$ cat src/rtl/bridge_seq_pkg.sv
// Shared command, state and gate-pattern types for the H-bridge command sequencer.
package bridge_seq_pkg;

  typedef enum logic [2:0] {
    PAUSE     = 3'd0,
    PLUS      = 3'd1,
    MINUS     = 3'd2,
    BAL_P     = 3'd3,
    BAL_N     = 3'd4,
    START     = 3'd5,
    SHUTDOWN  = 3'd6,
    DISCHARGE = 3'd7
  } cmd_t;

  typedef enum logic [2:0] {
    S_IDLE,
    S_START,
    S_D0,
    S_D1,
    S_D2,
    S_D3,
    S_FAULT
  } dec_state_t;

  typedef enum logic [1:0] {
    SQ_OFF,
    SQ_PRE,
    SQ_SET
  } seq_state_t;

  typedef struct packed {
    logic [3:0] top;
    logic [3:0] bot;
    logic [3:0] mode;
  } bridge_pat_t;

  localparam bridge_pat_t PAT_OFF   = '{top: 4'b0000, bot: 4'b0000, mode: 4'b0000};
  localparam bridge_pat_t PAT_PLUS  = '{top: 4'b0001, bot: 4'b0010, mode: 4'b0001};
  localparam bridge_pat_t PAT_MINUS = '{top: 4'b0010, bot: 4'b0001, mode: 4'b0010};
  localparam bridge_pat_t PAT_BAL_P = '{top: 4'b0100, bot: 4'b1000, mode: 4'b0100};
  localparam bridge_pat_t PAT_BAL_N = '{top: 4'b1000, bot: 4'b0100, mode: 4'b1000};
  localparam bridge_pat_t PAT_DIS1  = '{top: 4'b0001, bot: 4'b0010, mode: 4'b0001};
  localparam bridge_pat_t PAT_DIS3  = '{top: 4'b0100, bot: 4'b1000, mode: 4'b0001};

  function automatic bridge_pat_t drive_pat(input cmd_t c);
    case (c)
      PLUS:    return PAT_PLUS;
      MINUS:   return PAT_MINUS;
      BAL_P:   return PAT_BAL_P;
      BAL_N:   return PAT_BAL_N;
      default: return PAT_OFF;
    endcase
  endfunction

  // Counter width able to hold max_val; never narrower than one bit.
  function automatic int cnt_width(input int max_val);
    return (max_val < 1) ? 1 : $clog2(max_val + 1);
  endfunction

endpackage

$ cat src/rtl/bridge_deadtime.sv
// Dead-time gate: blanks the bridge for DEADTIME+1 cycles before a requested pattern is driven.
module bridge_deadtime
  import bridge_seq_pkg::*;
#(
  parameter int DEADTIME = 4
) (
  input  logic        clk,
  input  logic        rstn,
  input  logic        req,
  input  bridge_pat_t req_pat,
  input  logic        cancel,
  output bridge_pat_t pat,
  output logic        pending
);

  localparam int DW = cnt_width(DEADTIME);

  logic [DW-1:0] dt;
  bridge_pat_t   target;

  // Cancel beats a new request so fault and watchdog blanking can never be overridden.
  always_ff @(posedge clk) begin
    if (!rstn) begin
      pat     <= PAT_OFF;
      pending <= 1'b0;
      dt      <= '0;
      target  <= PAT_OFF;
    end else if (cancel) begin
      pat     <= PAT_OFF;
      pending <= 1'b0;
      dt      <= '0;
    end else if (req) begin
      pat     <= PAT_OFF;
      pending <= 1'b1;
      dt      <= DW'(DEADTIME);
      target  <= req_pat;
    end else if (pending) begin
      if (dt == '0) begin
        pat     <= target;
        pending <= 1'b0;
      end else begin
        dt <= dt - DW'(1);
      end
    end
  end

endmodule

$ cat src/rtl/bridge_seq_ctrl.sv
// H-bridge command sequencer: strobe-driven command decode, precharge/discharge sequencing,
// fault latching with guarded clear, and an idle-bridge watchdog.
module bridge_seq_ctrl
  import bridge_seq_pkg::*;
#(
  parameter int DEADTIME      = 4,
  parameter int PRECHARGE_CYC = 750000000,
  parameter int SETTLE_CYC    = 50000000,
  parameter int WDT_CYC       = 0,
  parameter int NUM_ERR       = 8
) (
  input  logic               clk,
  input  logic               rstn,
  input  logic               strobe_i,
  input  logic [2:0]         cmd_i,
  input  logic [NUM_ERR-1:0] err_i,
  output logic [3:0]         top_o,
  output logic [3:0]         bot_o,
  output logic [3:0]         mode_o,
  output logic               st_o,
  output logic               ch_o,
  output logic               fan_o,
  output logic               break_o,
  output logic [NUM_ERR-1:0] err_latch_o,
  output logic               idle_o,
  output logic               wdt_trip_o
);

  localparam int TMAX = (PRECHARGE_CYC > SETTLE_CYC) ? PRECHARGE_CYC : SETTLE_CYC;
  localparam int TW   = cnt_width(TMAX);
  localparam int WW   = cnt_width(WDT_CYC);

  localparam logic [TW-1:0] PRE_LOAD = TW'(PRECHARGE_CYC - 1);
  localparam logic [TW-1:0] SET_LOAD = TW'(SETTLE_CYC - 1);
  localparam logic [WW-1:0] WDT_LOAD = WW'((WDT_CYC > 0) ? WDT_CYC - 1 : 0);

  typedef struct packed {
    dec_state_t         dec;
    seq_state_t         sq;
    logic [TW-1:0]      timer;
    logic [WW-1:0]      wdt;
    logic [1:0]         clr_step;
    logic               strobe_q;
    logic               cmd_vld;
    cmd_t               cmd_q;
    logic               st;
    logic               ch;
    logic               fan;
    logic               brk;
    logic               wdt_trip;
    logic               idle;
    logic [NUM_ERR-1:0] err_latch;
  } ctrl_t;

  ctrl_t       r;
  ctrl_t       nxt;
  logic        fall;
  logic        dt_req;
  logic        dt_cancel;
  logic        pending;
  bridge_pat_t dt_req_pat;
  bridge_pat_t pat;

  bridge_deadtime #(
    .DEADTIME (DEADTIME)
  ) u_deadtime (
    .clk     (clk),
    .rstn    (rstn),
    .req     (dt_req),
    .req_pat (dt_req_pat),
    .cancel  (dt_cancel),
    .pat     (pat),
    .pending (pending)
  );

  always_comb begin
    nxt        = r;
    dt_req     = 1'b0;
    dt_req_pat = PAT_OFF;
    dt_cancel  = 1'b0;

    // Command is captured on the strobe's falling edge and decoded one cycle later.
    fall         = r.strobe_q & ~strobe_i;
    nxt.strobe_q = strobe_i;
    nxt.cmd_vld  = fall;
    if (fall) nxt.cmd_q = cmd_t'(cmd_i);

    case (r.sq)
      SQ_PRE: begin
        if (r.timer == '0) begin
          nxt.st    = 1'b1;
          nxt.sq    = SQ_SET;
          nxt.timer = SET_LOAD;
        end else begin
          nxt.timer = r.timer - TW'(1);
        end
      end
      SQ_SET: begin
        if (r.timer == '0) begin
          nxt.ch = 1'b0;
          nxt.sq = SQ_OFF;
        end else begin
          nxt.timer = r.timer - TW'(1);
        end
      end
      default: ;
    endcase

    // PAUSE and SHUTDOWN stay effective while a pattern change is pending; they only blank.
    if (r.cmd_vld) begin
      case (r.dec)
        S_IDLE: begin
          case (r.cmd_q)
            PAUSE: dt_cancel = 1'b1;
            PLUS, MINUS, BAL_P, BAL_N: begin
              if (r.sq == SQ_OFF && r.st && !r.ch && !pending) begin
                dt_req     = 1'b1;
                dt_req_pat = drive_pat(r.cmd_q);
              end
            end
            START: begin
              if (r.sq == SQ_OFF && !pending) nxt.dec = S_START;
            end
            SHUTDOWN: begin
              dt_cancel = 1'b1;
              nxt.st    = 1'b0;
              nxt.ch    = 1'b0;
              nxt.fan   = 1'b0;
              nxt.sq    = SQ_OFF;
              nxt.timer = '0;
            end
            DISCHARGE: begin
              if (r.sq == SQ_OFF && !pending) nxt.dec = S_D0;
            end
            default: ;
          endcase
        end
        S_START: begin
          if (r.cmd_q == PAUSE) begin
            dt_cancel = 1'b1;
            nxt.fan   = 1'b1;
            nxt.st    = 1'b0;
            nxt.ch    = 1'b1;
            nxt.sq    = SQ_PRE;
            nxt.timer = PRE_LOAD;
          end
          nxt.dec = S_IDLE;
        end
        S_D0: nxt.dec = (r.cmd_q == PAUSE)     ? S_D1 : S_IDLE;
        S_D1: nxt.dec = (r.cmd_q == DISCHARGE) ? S_D2 : S_IDLE;
        S_D2: nxt.dec = (r.cmd_q == PAUSE)     ? S_D3 : S_IDLE;
        S_D3: begin
          // Codes 1 and 3 select the single- and triple-leg discharge patterns.
          if (r.st || r.ch) begin
            nxt.dec = S_IDLE;
          end else if (r.cmd_q == PLUS) begin
            dt_req     = 1'b1;
            dt_req_pat = PAT_DIS1;
            nxt.dec    = S_IDLE;
          end else if (r.cmd_q == BAL_P) begin
            dt_req     = 1'b1;
            dt_req_pat = PAT_DIS3;
            nxt.dec    = S_IDLE;
          end
        end
        S_FAULT: begin
          if (r.cmd_q == DISCHARGE) begin
            nxt.clr_step = 2'd1;
          end else if (r.clr_step == 2'd1 && r.cmd_q == PAUSE) begin
            nxt.clr_step = 2'd2;
          end else if (r.clr_step == 2'd2 && r.cmd_q == SHUTDOWN && err_i == '0) begin
            nxt.clr_step  = 2'd0;
            nxt.err_latch = '0;
            nxt.brk       = 1'b0;
            nxt.wdt_trip  = 1'b0;
            nxt.dec       = S_IDLE;
          end else begin
            nxt.clr_step = 2'd0;
          end
        end
        default: nxt.dec = S_IDLE;
      endcase
    end

    // With WDT_CYC == 0 the counter is pinned at zero and never fires.
    if (fall || pat.top == 4'b0000) begin
      nxt.wdt = WDT_LOAD;
    end else if (r.wdt == '0) begin
      if (WDT_CYC > 0) begin
        dt_cancel    = 1'b1;
        nxt.wdt_trip = 1'b1;
      end
    end else begin
      nxt.wdt = r.wdt - WW'(1);
    end

    if (|err_i) begin
      nxt.dec       = S_FAULT;
      dt_cancel     = 1'b1;
      nxt.st        = 1'b0;
      nxt.ch        = 1'b0;
      nxt.fan       = 1'b1;
      nxt.brk       = 1'b1;
      nxt.sq        = SQ_OFF;
      nxt.timer     = '0;
      nxt.err_latch = r.err_latch | err_i;
      nxt.clr_step  = 2'd0;
    end

    // Registered so that idle_o is low while reset is held, like every other output.
    nxt.idle = (nxt.dec == S_IDLE);
  end

  always_ff @(posedge clk) begin
    if (!rstn) r <= '0;
    else       r <= nxt;
  end

  assign top_o       = pat.top;
  assign bot_o       = pat.bot;
  assign mode_o      = pat.mode;
  assign st_o        = r.st;
  assign ch_o        = r.ch;
  assign fan_o       = r.fan;
  assign break_o     = r.brk;
  assign err_latch_o = r.err_latch;
  assign idle_o      = r.idle;
  assign wdt_trip_o  = r.wdt_trip;

endmodule

$ cat config.mk
export PLATFORM = asap7
export DESIGN_NAME = bridge_seq_ctrl
export DESIGN_NICKNAME = d
export VERILOG_FILES = /design/src/rtl/bridge_seq_pkg.sv /design/src/rtl/bridge_deadtime.sv /design/src/rtl/bridge_seq_ctrl.sv
export SDC_FILE = /design/constraint.sdc
export NUM_CORES = 1
export LEC_CHECK = 0
export BUFFER_PORTS_ARGS = -buffer_cell BUFx2_ASAP7_75t_R
export CAP_MARGIN = 20
export CORE_UTILIZATION = 62
export CORNER = WC
export CTS_CLUSTER_SIZE = 8
export DETAILED_ROUTE_END_ITERATION = 10
export PLACE_DENSITY = 0.82
export SLEW_MARGIN = 20
export SYNTH_ARGS = -nofsm -noshare
export SYNTH_HDL_FRONTEND = slang
export SYNTH_SLANG_ARGS = --single-unit
$ cat constraint.sdc
# times in ps, capacitances in fF
create_clock -name clk -period 950 [get_ports clk]
set_clock_uncertainty 10 [all_clocks]
set_input_delay 95 -clock clk [delete_from_list [all_inputs] [get_ports clk]]
set_output_delay 95 -clock clk [all_outputs]
set_load 10 [all_outputs]
Yosys cells after proc, flatten, opt, wreduce, memory -nomap -nowiden

Index checks and enable logic that the tools add are counted.

Register bits after elaboration: 83
Word-level logic and storage cells: 157

Add/subtract/negate cells: 2
Eq/ne operators: 22
Muxes and demuxes: 70
Bitwise gates (word level): 6
Reductions and logical operators: 35

Operators by type and width:

| kind                    | number |
|---|---|
| $pmux W32 S2            | 2 |
| $mux W35                | 2 |
| $mux W32                | 2 |
| $mux W30                | 2 |
| $mux W8                 | 6 |
| $pmux W12 S4            | 1 |
| $mux W3                 | 15 |
| $mux W12                | 3 |
| $mux W11                | 3 |
| $logic_not A30 Y1       | 1 |
| $sub A30 B1 Y30 const B | 1 |
| $pmux W12 S2            | 1 |
| $eq A3 B3 Y1 const B    | 7 |
| $mux W2                 | 10 |
| $pmux W3 S6             | 1 |
| $mux W1                 | 17 |
| $eq A3 B2 Y1 const B    | 4 |
| $logic_not A3 Y1        | 4 |
| $pmux W3 S2             | 2 |
| $reduce_and A2 Y1       | 5 |
| $reduce_or A9 Y1        | 1 |
| $logic_not A8 Y1        | 1 |
| $or A8 B8 Y8            | 1 |
| $reduce_bool A2 Y1      | 4 |
| other kinds (22)        | 39 |

Logic depth before layout (Yosys ltp)

Gate-level depths: netlist of run 1.

Depth in word-level cells: 10
Gate-level depth with buffers: 8
Gate-level depth less buffers: 6

Hierarchy

A second synthesis of run 1 with hierarchy kept.

Cell total of the unflattened synthesis: 543
Area total of the unflattened synthesis: 68.570 sq um

By module, submodules not included:

| module          | instances | cells each | area each (sq um) |
|---|---|---|---|
| bridge_seq_ctrl | 1         | 397        | 48.770 |
| bridge_deadtime | 1         | 146        | 19.800 |

Worst setup path before layout of run 1

Ideal clock, no wire load.

Path kind: register -> register
Start point: reg r, in the netlist st_o
End point: reg u_deadtime.target[8] (netlist name)
Arrival: 475.9 ps
Required time: 911.7 ps
Path slack: 435.8 ps
Cell stages (with the launch flop): 8
Clock period less this slack: 514.2 ps
Cells stage by stage: DFFHQNx1 > INVx1 > OR5x1 > OA33x2 > NOR3x1 > BUFx6f > AND4x1 > OA21x2

Longest elaborated chain between the ends: 8
Elaborated cells on any way between the ends: 15

Ends and longest elaborated chain:

| what                             | RTL line               | RTL |
|---|---|---|
| start, declared                  | bridge_seq_ctrl.sv:55  | `ctrl_t r;` |
| start signal, assigned           | bridge_seq_ctrl.sv:216 | `else r <= nxt;` |
| $logic_and A1 B1 Y1 (3 in a row) | bridge_seq_ctrl.sv:116 | `if (r.sq == SQ_OFF && r.st && !r.ch && !pending) begin` |
| $mux W1                          | bridge_seq_ctrl.sv:116 |  |
| $mux W1                          | bridge_seq_ctrl.sv:113 | `case (r.cmd_q)` |
| $pmux W1 S2                      | bridge_seq_ctrl.sv:111 | `case (r.dec)` |
| $mux W1                          | bridge_seq_ctrl.sv:110 | `if (r.cmd_vld) begin` |
| $reduce_and A2 Y1 (no line)      | --                     |  |
| end signal, assigned             | bridge_deadtime.sv:36  | `target <= req_pat;` |
| end, declared                    | bridge_deadtime.sv:19  | `bridge_pat_t target;` |

Several ways; a longest one is shown, not always the timed one.
A chain may end at the register's enable or synchronous reset.

Final worst setup path of run 1

Start point: reg r[55] (netlist name)
End point: reg u_deadtime.target[6] (netlist name)

Longest elaborated chain between the ends: 6
Elaborated cells on any way between the ends: 12

Ends and longest elaborated chain:

| what                                                    | RTL line               | RTL |
|---|---|---|
| $eq A3 B1 Y1 / $logic_not A3 Y1 (equally long branches) | bridge_seq_ctrl.sv:111 |  |
| $pmux W1 S2                                             | bridge_seq_ctrl.sv:111 |  |
| $mux W1                                                 | bridge_seq_ctrl.sv:110 |  |
| $mux W1                                                 | bridge_seq_ctrl.sv:197 | `if (\|err_i) begin` |
| $not A1 Y1 (no line)                                    | --                     |  |
| $reduce_and A2 Y1 (no line)                             | --                     |  |

Several ways; a longest one is shown, not always the timed one.

==> impl_metrics.yaml, run 1 <==
timing:
  tns_ps: 0
  worst_pin_slew_ps: 213.4
  report.final.slew_viol_count: 0
  relSlewSlack_pct: 33.30
  rsz0062_at_grt: "false"
  setup_violations: 0
  finalHoldViolCount: 0
  fin_crit_ps: 561.3
  fin_crit_sh_pct: 59.08
  timing.fmax_mhz: 1782
power:
  p_leak_nw: 864.8
  ir_drop_uv: 1072
  p_total_mw: 0.1495
  pwr_density_cell_nw_per_um2: 2464
yosys:
  synth_area_sq_um: 56.59
  synth_nets: 459
  synth_seq_cells: 71
  synth_area_per_cell_sq_um: 0.1272
  synthDistinctLibCells: 38
  syn-instance-count: 445
  yosys_warnings: 1
  synth_seq_area_share_pct: 36.59
critical_path:
  cp.buffers_inverters: 1
  crit_family: "simple AND/OR/NAND/NOR gates"
  crit_path_end_kind: "register"
  arrival_ps: 627
  start_kind: "register"
  crit_required_ps: 1016
  crit_chain: "INVx1 -> OR5x1 -> OA33x2 -> NOR3x1 -> AND5x1 -> OA21x2"
  cpMaxStageDelayCell: "DFFHQNx1"
  worstSetupPathType: "reg2reg"
  slowest_delay_ps: 136
  crit_fanout: 12
cts:
  clk_pin_slew_worst_paths_ps: 60
  insertion_delay_ps: 98
  numCtsBuffers: 9
  post_cts.repair.setup_buffers: 0
  clock_sinks: 71
  clock_path_buffers: 2
  cts_hold_buf: 0
  cts_tree: "done"
  h-tree-depth: 3
  postCtsResizedCells: 0
  cts_root_buf: "BUFx2"
global_route:
  grt_max_degree: 20
  grt.overflow.total: 0
  gr-usage-m3_pct: 19.17
  grt_pass1_wl_mm: 1.620
  grt.m2_usage_pct: 19.60
  grt_pass1_vias: 3652
  track_usage_pct: 9.001
  m4_usage_pct: 2.556
  top_usage_layer: "M2"
route:
  dr.pass1.iters: 3
  wire_per_inst_um: 1.850
  drc: 0
  totalWireLength_um: 975
  vias: 3920
  drtIter0Drc: 103
  ant_nets: 0
  routed_via_density: 7.438
floorplanning:
  dieArea_sq_um: 133.5
  io_pins: 40
  fp.dieH_um: 11.55
  dieWidth_um: 11.55
  rows: 35
  initial_core_util_pct: 63.00
  core_sq_um: 89.81
finish:
  fillers: 437
  synthToLayoutAreaGrowth_pct: 7.240
  final_nets: 466
  finish.instance_area_sq_um: 60.68
  layout-drive-gt1-share_pct: 32.60
  n_antenna_cell: 0
status:
  status: "completed"
placement:
  port-buffer-count: 38
  hpwl_um: 723.4
  gp_congestion: 0.5474
  postPlaceCellArea_sq_um: 57.97
flow_run:
  drv_cap: 0
worst_hold_path:
  hp-class: "in2reg"
-- through the flow --
step | std cells | util [%] | hold slack [ps] | setup slack [ps]
after floorplan | 445 | - | 72.39 | 435.8
after global placement | 509 | 64.29 | 75.29 | 410.1
after detailed placement | 511 | 64.55 | 75.62 | 407.9
after CTS | 527 | 67.56 | 12.31 | 393.6
after global routing | 527 | 67.56 | 5.467 | 375.8
final | 527 | 67.56 | 14.64 | 388.7
-- cell usage in the layout, fill, tap and decap left out, drive strengths merged --
master / n
AND2: 24
AND3: 27
AND4: 27
AND5: 13
AO21: 29
AO22: 1
AO221: 1
AO31: 1
AO32: 7
AOI21: 19
AOI211: 7
BUF: 54
DFFHQN: 71
INV: 46
NAND2: 16
NAND3: 6
NOR2: 27
NOR3: 1
OA21: 31
OA211: 10
OA31: 1
OA33: 1
OAI21: 4
OAI22: 1
OR2: 9
OR3: 11
OR4: 4
OR5: 1
TIELO: 1
XNOR2: 6
-- state kept, by name (all words and copies together) (netlist names) --
signal,cells
u_deadtime.target,6
st_o,1
u_deadtime.pending,1
r,42
fan_o,1
ch_o,1
u_deadtime.pat,6
break_o,1
err_latch_o,8
u_deadtime.dt,3
idle_o,1
-- power by group --
part | total, mW | leakage, nW | internal (mW) | switching [mW]
sequential | 0.0711 | 185 | 0.0698 | 0.00108
combinational | 0.00927 | 627 | 0.00323 | 0.00541
clock | 0.0691 | 53.2 | 0.0429 | 0.0261
-- logic make-up after synthesis --
| logic type | synth area share (%) |
|---|---|
| AND/OR/NAND/NOR | 29.48 |
| flip-flops | 36.59 |
| buffers and inverters | 9.869 |
| other | 0.07730 |
| AO/OA/AOI/OAI | 22.29 |
| XOR/XNOR | 1.701 |
-- cell usage after synthesis --
cell | number | area share [%]
TIELOx1 | 1 | 0.077
NAND2x1 | 16 | 2.5
AND4x1 | 21 | 3.8
AND5x1 | 10 | 2.1
BUFx3 | 4 | 0.62
OAI21x1 | 4 | 0.82
NOR3x1 | 1 | 0.28
NOR2x1 | 27 | 4.2
AO32x1 | 7 | 1.4
XNOR2x2 | 6 | 1.7
OR5x1 | 1 | 0.21
BUFx4f | 1 | 0.21
AND4x2 | 6 | 1.2
AO221x1 | 1 | 0.26
OAI22x1 | 1 | 0.26
OA21x2 | 31 | 5.6
OA31x2 | 1 | 0.39
DFFHQNx1 | 71 | 37
AO31x2 | 1 | 0.41
AOI211x1 | 7 | 2.2
OR2x2 | 9 | 1.4
OA33x2 | 1 | 0.26
AO22x1 | 1 | 0.23
AND5x2 | 3 | 1.5
AO21x1 | 29 | 4.5
OA211x2 | 10 | 2.1
AOI21x1 | 19 | 3.9
INVx1 | 44 | 3.4
NAND3x1 | 6 | 1.7
OR4x1 | 4 | 0.72
BUFx6f | 4 | 1.0
AND3x4 | 1 | 0.36
BUFx4 | 2 | 0.36
OR3x1 | 11 | 1.7
AND2x4 | 1 | 0.26
AND2x2 | 23 | 3.6
AND3x1 | 26 | 4.0
BUFx2 | 33 | 4.3
-- metal layers --
metal	part of all wire [%]	up-vias	routed length, um
M3	53	220	513
M5	2.6	0	25
M2	37	2104	357
M1	-	1564	-
M4	8.1	32	79
M6	0	0	0
M7	0	-	0
-- worst paths after layout --
kind                                                   startpoint  cells past startpoint  slack, ps                                end
worst max-delay path                             r[55]$_SDFF_PN0_                      6        389  u_deadtime.target[6]$_SDFFE_PN0P_
worst min-delay path                                     err_i[5]                      2         15        err_latch_o[5]$_SDFFE_PN0P_
worst max register to register                   r[55]$_SDFF_PN0_                      6        389  u_deadtime.target[6]$_SDFFE_PN0P_
worst min register to register  u_deadtime.target[6]$_SDFFE_PN0P_                      1         70     u_deadtime.pat[6]$_SDFFE_PP0P_
-- layout make-up --
class	instances	area, sq um	share of cell area, %
clock buffer	14	2.522	4.157
tie	1	0.04374	0.07208
sequential	71	20.70	34.12
multi-input combinational	285	30.25	49.86
tap	70	2.041	3.364
timing repair buffer	40	3.003	4.950
inverter	44	1.925	3.172
clock inverter	2	0.1895	0.3123
(Power assumes the default switching activity.)
==> run 2: changes to the inputs <==
Settings changed: CORE_UTILIZATION 62 to 60, PLACE_DENSITY 0.82 to 0.8.
Clock period 950 ps to 560 ps, I/O delays scaled along.
==> impl_metrics.yaml, run 2 (same netlist as run 1, synthesis figures left out) <==
cts:
  cts_root_buf: "BUFx2"
  postCtsResizedCells: 0
  clk_pin_slew_worst_paths_ps: 55
  h-tree-depth: 3
  clock_path_buffers: 2
  cts_tree: "done"
  clock_sinks: 71
  insertion_delay_ps: 98
  numCtsBuffers: 9
floorplanning:
  dieWidth_um: 11.71
  fp.dieH_um: 11.71
  initial_core_util_pct: 61.95
  rows: 35
  core_sq_um: 91.34
  io_pins: 40
  dieArea_sq_um: 137.1
route:
  dr.pass1.iters: 2
  ant_nets: 0
  wire_per_inst_um: 1.819
  totalWireLength_mm: 1.017
  routed_via_density: 7.265
  vias: 4061
  drc: 0
  drtIter0Drc: 84
finish:
  synthToLayoutAreaGrowth_pct: 9.946
  fillers: 454
  n_antenna_cell: 0
  top_register: "r"
  final_nets: 499
  fin_cells: 559
  largest_reg_flops: 42
  fin_util_pct: 68.11
  final_cell_mix: "80 x BUFx2, 71 x DFFHQNx1, 44 x INVx1, 31 x OA21x2, 29 x AO21x1"
  layout-drive-gt1-share_pct: 37.01
  final_common_cell: "BUFx2"
flow_run:
  drv_cap: 0
worst_hold_path:
  holdPathEnd: "r[17]$_SDFF_PN0_"
  hp-class: "in2reg"
  holdPathStages: 4
  min_from: "strobe_i"
critical_path:
  crit_fanout: 19
  crit_family: "simple AND/OR/NAND/NOR gates"
  cpMaxStageDelayCell: "DFFHQNx1"
  crit_path_end_kind: "register"
  reg2reg_to: "r[48]$_SDFF_PP0_"
  start_kind: "register"
  slowest_delay_ps: 109
  worstSetupPathType: "reg2reg"
  r2r_slack_ps: 27
  crit_chain: "AND5x2 -> AND4x1 -> AND3x4 -> OAI21x1 -> OA211x2 -> OAI22x1"
  arrival_ps: 597
  crit_required_ps: 624
  reg2reg_from: "r[23]$_SDFF_PP0_"
  worst-r2r-cell-count: 6
  cp.buffers_inverters: 0
global_route:
  grt_max_degree: 20
  grt_pass1_wl_mm: 1.626
  grt.overflow.total: 0
  grt_pass1_vias: 3631
  track_usage_pct: 8.961
status:
  status: "completed"
placement:
  placed_cells: 525
  hpwl_um: 722.2
  gp_congestion: 0.5247
  port-buffer-count: 38
  dp_slack_ps: 45.27
timing:
  tns_ps: 0
  fin_ws_ps: 27.04
  timing.fmax_mhz: 1876
  fin_crit_sh_pct: 95.17
  worst_pin_slew_ps: 213.0
  report.final.slew_viol_count: 0
  relSlewSlack_pct: 33.45
  timing.hold.ws_ps: 12.05
  setup_violations: 0
  rsz0062_at_grt: "false"
  fin_crit_ps: 533.0
  finalHoldViolCount: 0
power:
  p_leak_nw: 882.6
  pwr_density_cell_nw_per_um2: 3629
  ir_drop_uv: 1900
-- run 2: where the power goes --
group | total [mW] | switching [mW] | internal, mW
Sequential | 0.120 | 0.00146 | 0.118
Clock | 0.0878 | 0.0419 | 0.0459
Combinational | 0.0179 | 0.0102 | 0.00702
Total | 0.226 | 0.0536 | 0.171
-- run 2: worst max path at each step --
stage          slack (ps)  depth (start not counted)        startpoint                                 to
5_1_grt                16                          6  r[23]$_SDFF_PP0_                   r[48]$_SDFF_PP0_
6_report               27                          6  r[23]$_SDFF_PP0_                   r[48]$_SDFF_PP0_
3_3_place_gp           56                          6  r[25]$_SDFF_PP0_                   r[48]$_SDFF_PP0_
4_1_cts                33                          6  r[25]$_SDFF_PP0_                   r[48]$_SDFF_PP0_
3_5_place_dp           45                          6  r[25]$_SDFF_PP0_                   r[48]$_SDFF_PP0_
2_1_floorplan          46                          7   st_o$_SDFF_PP0_  u_deadtime.target[8]$_SDFFE_PN0P_
-- run 2: repair_timing --
action | 4_1_cts | 5_1_grt
hold buffers | 11 | 8
endpoints found under the hold margin | 17 | 8
setup buffers | 0 | 0
-- run 2: per-stage QoR --
step           cell area (sq um)  total power, mW
2_1_floorplan              56.59           0.1389
3_3_place_gp               58.93           0.1409
3_5_place_dp               58.93           0.1410
4_1_cts                    61.63           0.2257
5_1_grt                    62.21           0.2306
6_report                   62.21           0.2257
-- run 2: final cells by class --
type | count | area, sq um | share of cell area (%)
Timing Repair Buffer | 73 | 5.351 | 8.601
Multi-Input combinational cell | 285 | 30.25 | 48.63
Tap cell | 70 | 2.041 | 3.281
Inverter | 44 | 1.925 | 3.094
Clock inverter | 2 | 0.1895 | 0.3047
Tie cell | 1 | 0.04374 | 0.07031
Clock buffer | 13 | 1.706 | 2.742
Sequential cell | 71 | 20.70 | 33.28
-- run 2: tightest hold or removal path, stage by stage --
cell and delay (ps):
BUFx2 19, BUFx2 29, OR2x2 31, NOR2x1 13
-- run 2: routing by layer --
layer | track usage (%) | routed length, um
M4 | 2.616 | 82
M6 | 0 | 0
M3 | 19.64 | 525
M7 | 0 | 0
M2 | 18.68 | 383
M5 | 2.374 | 25
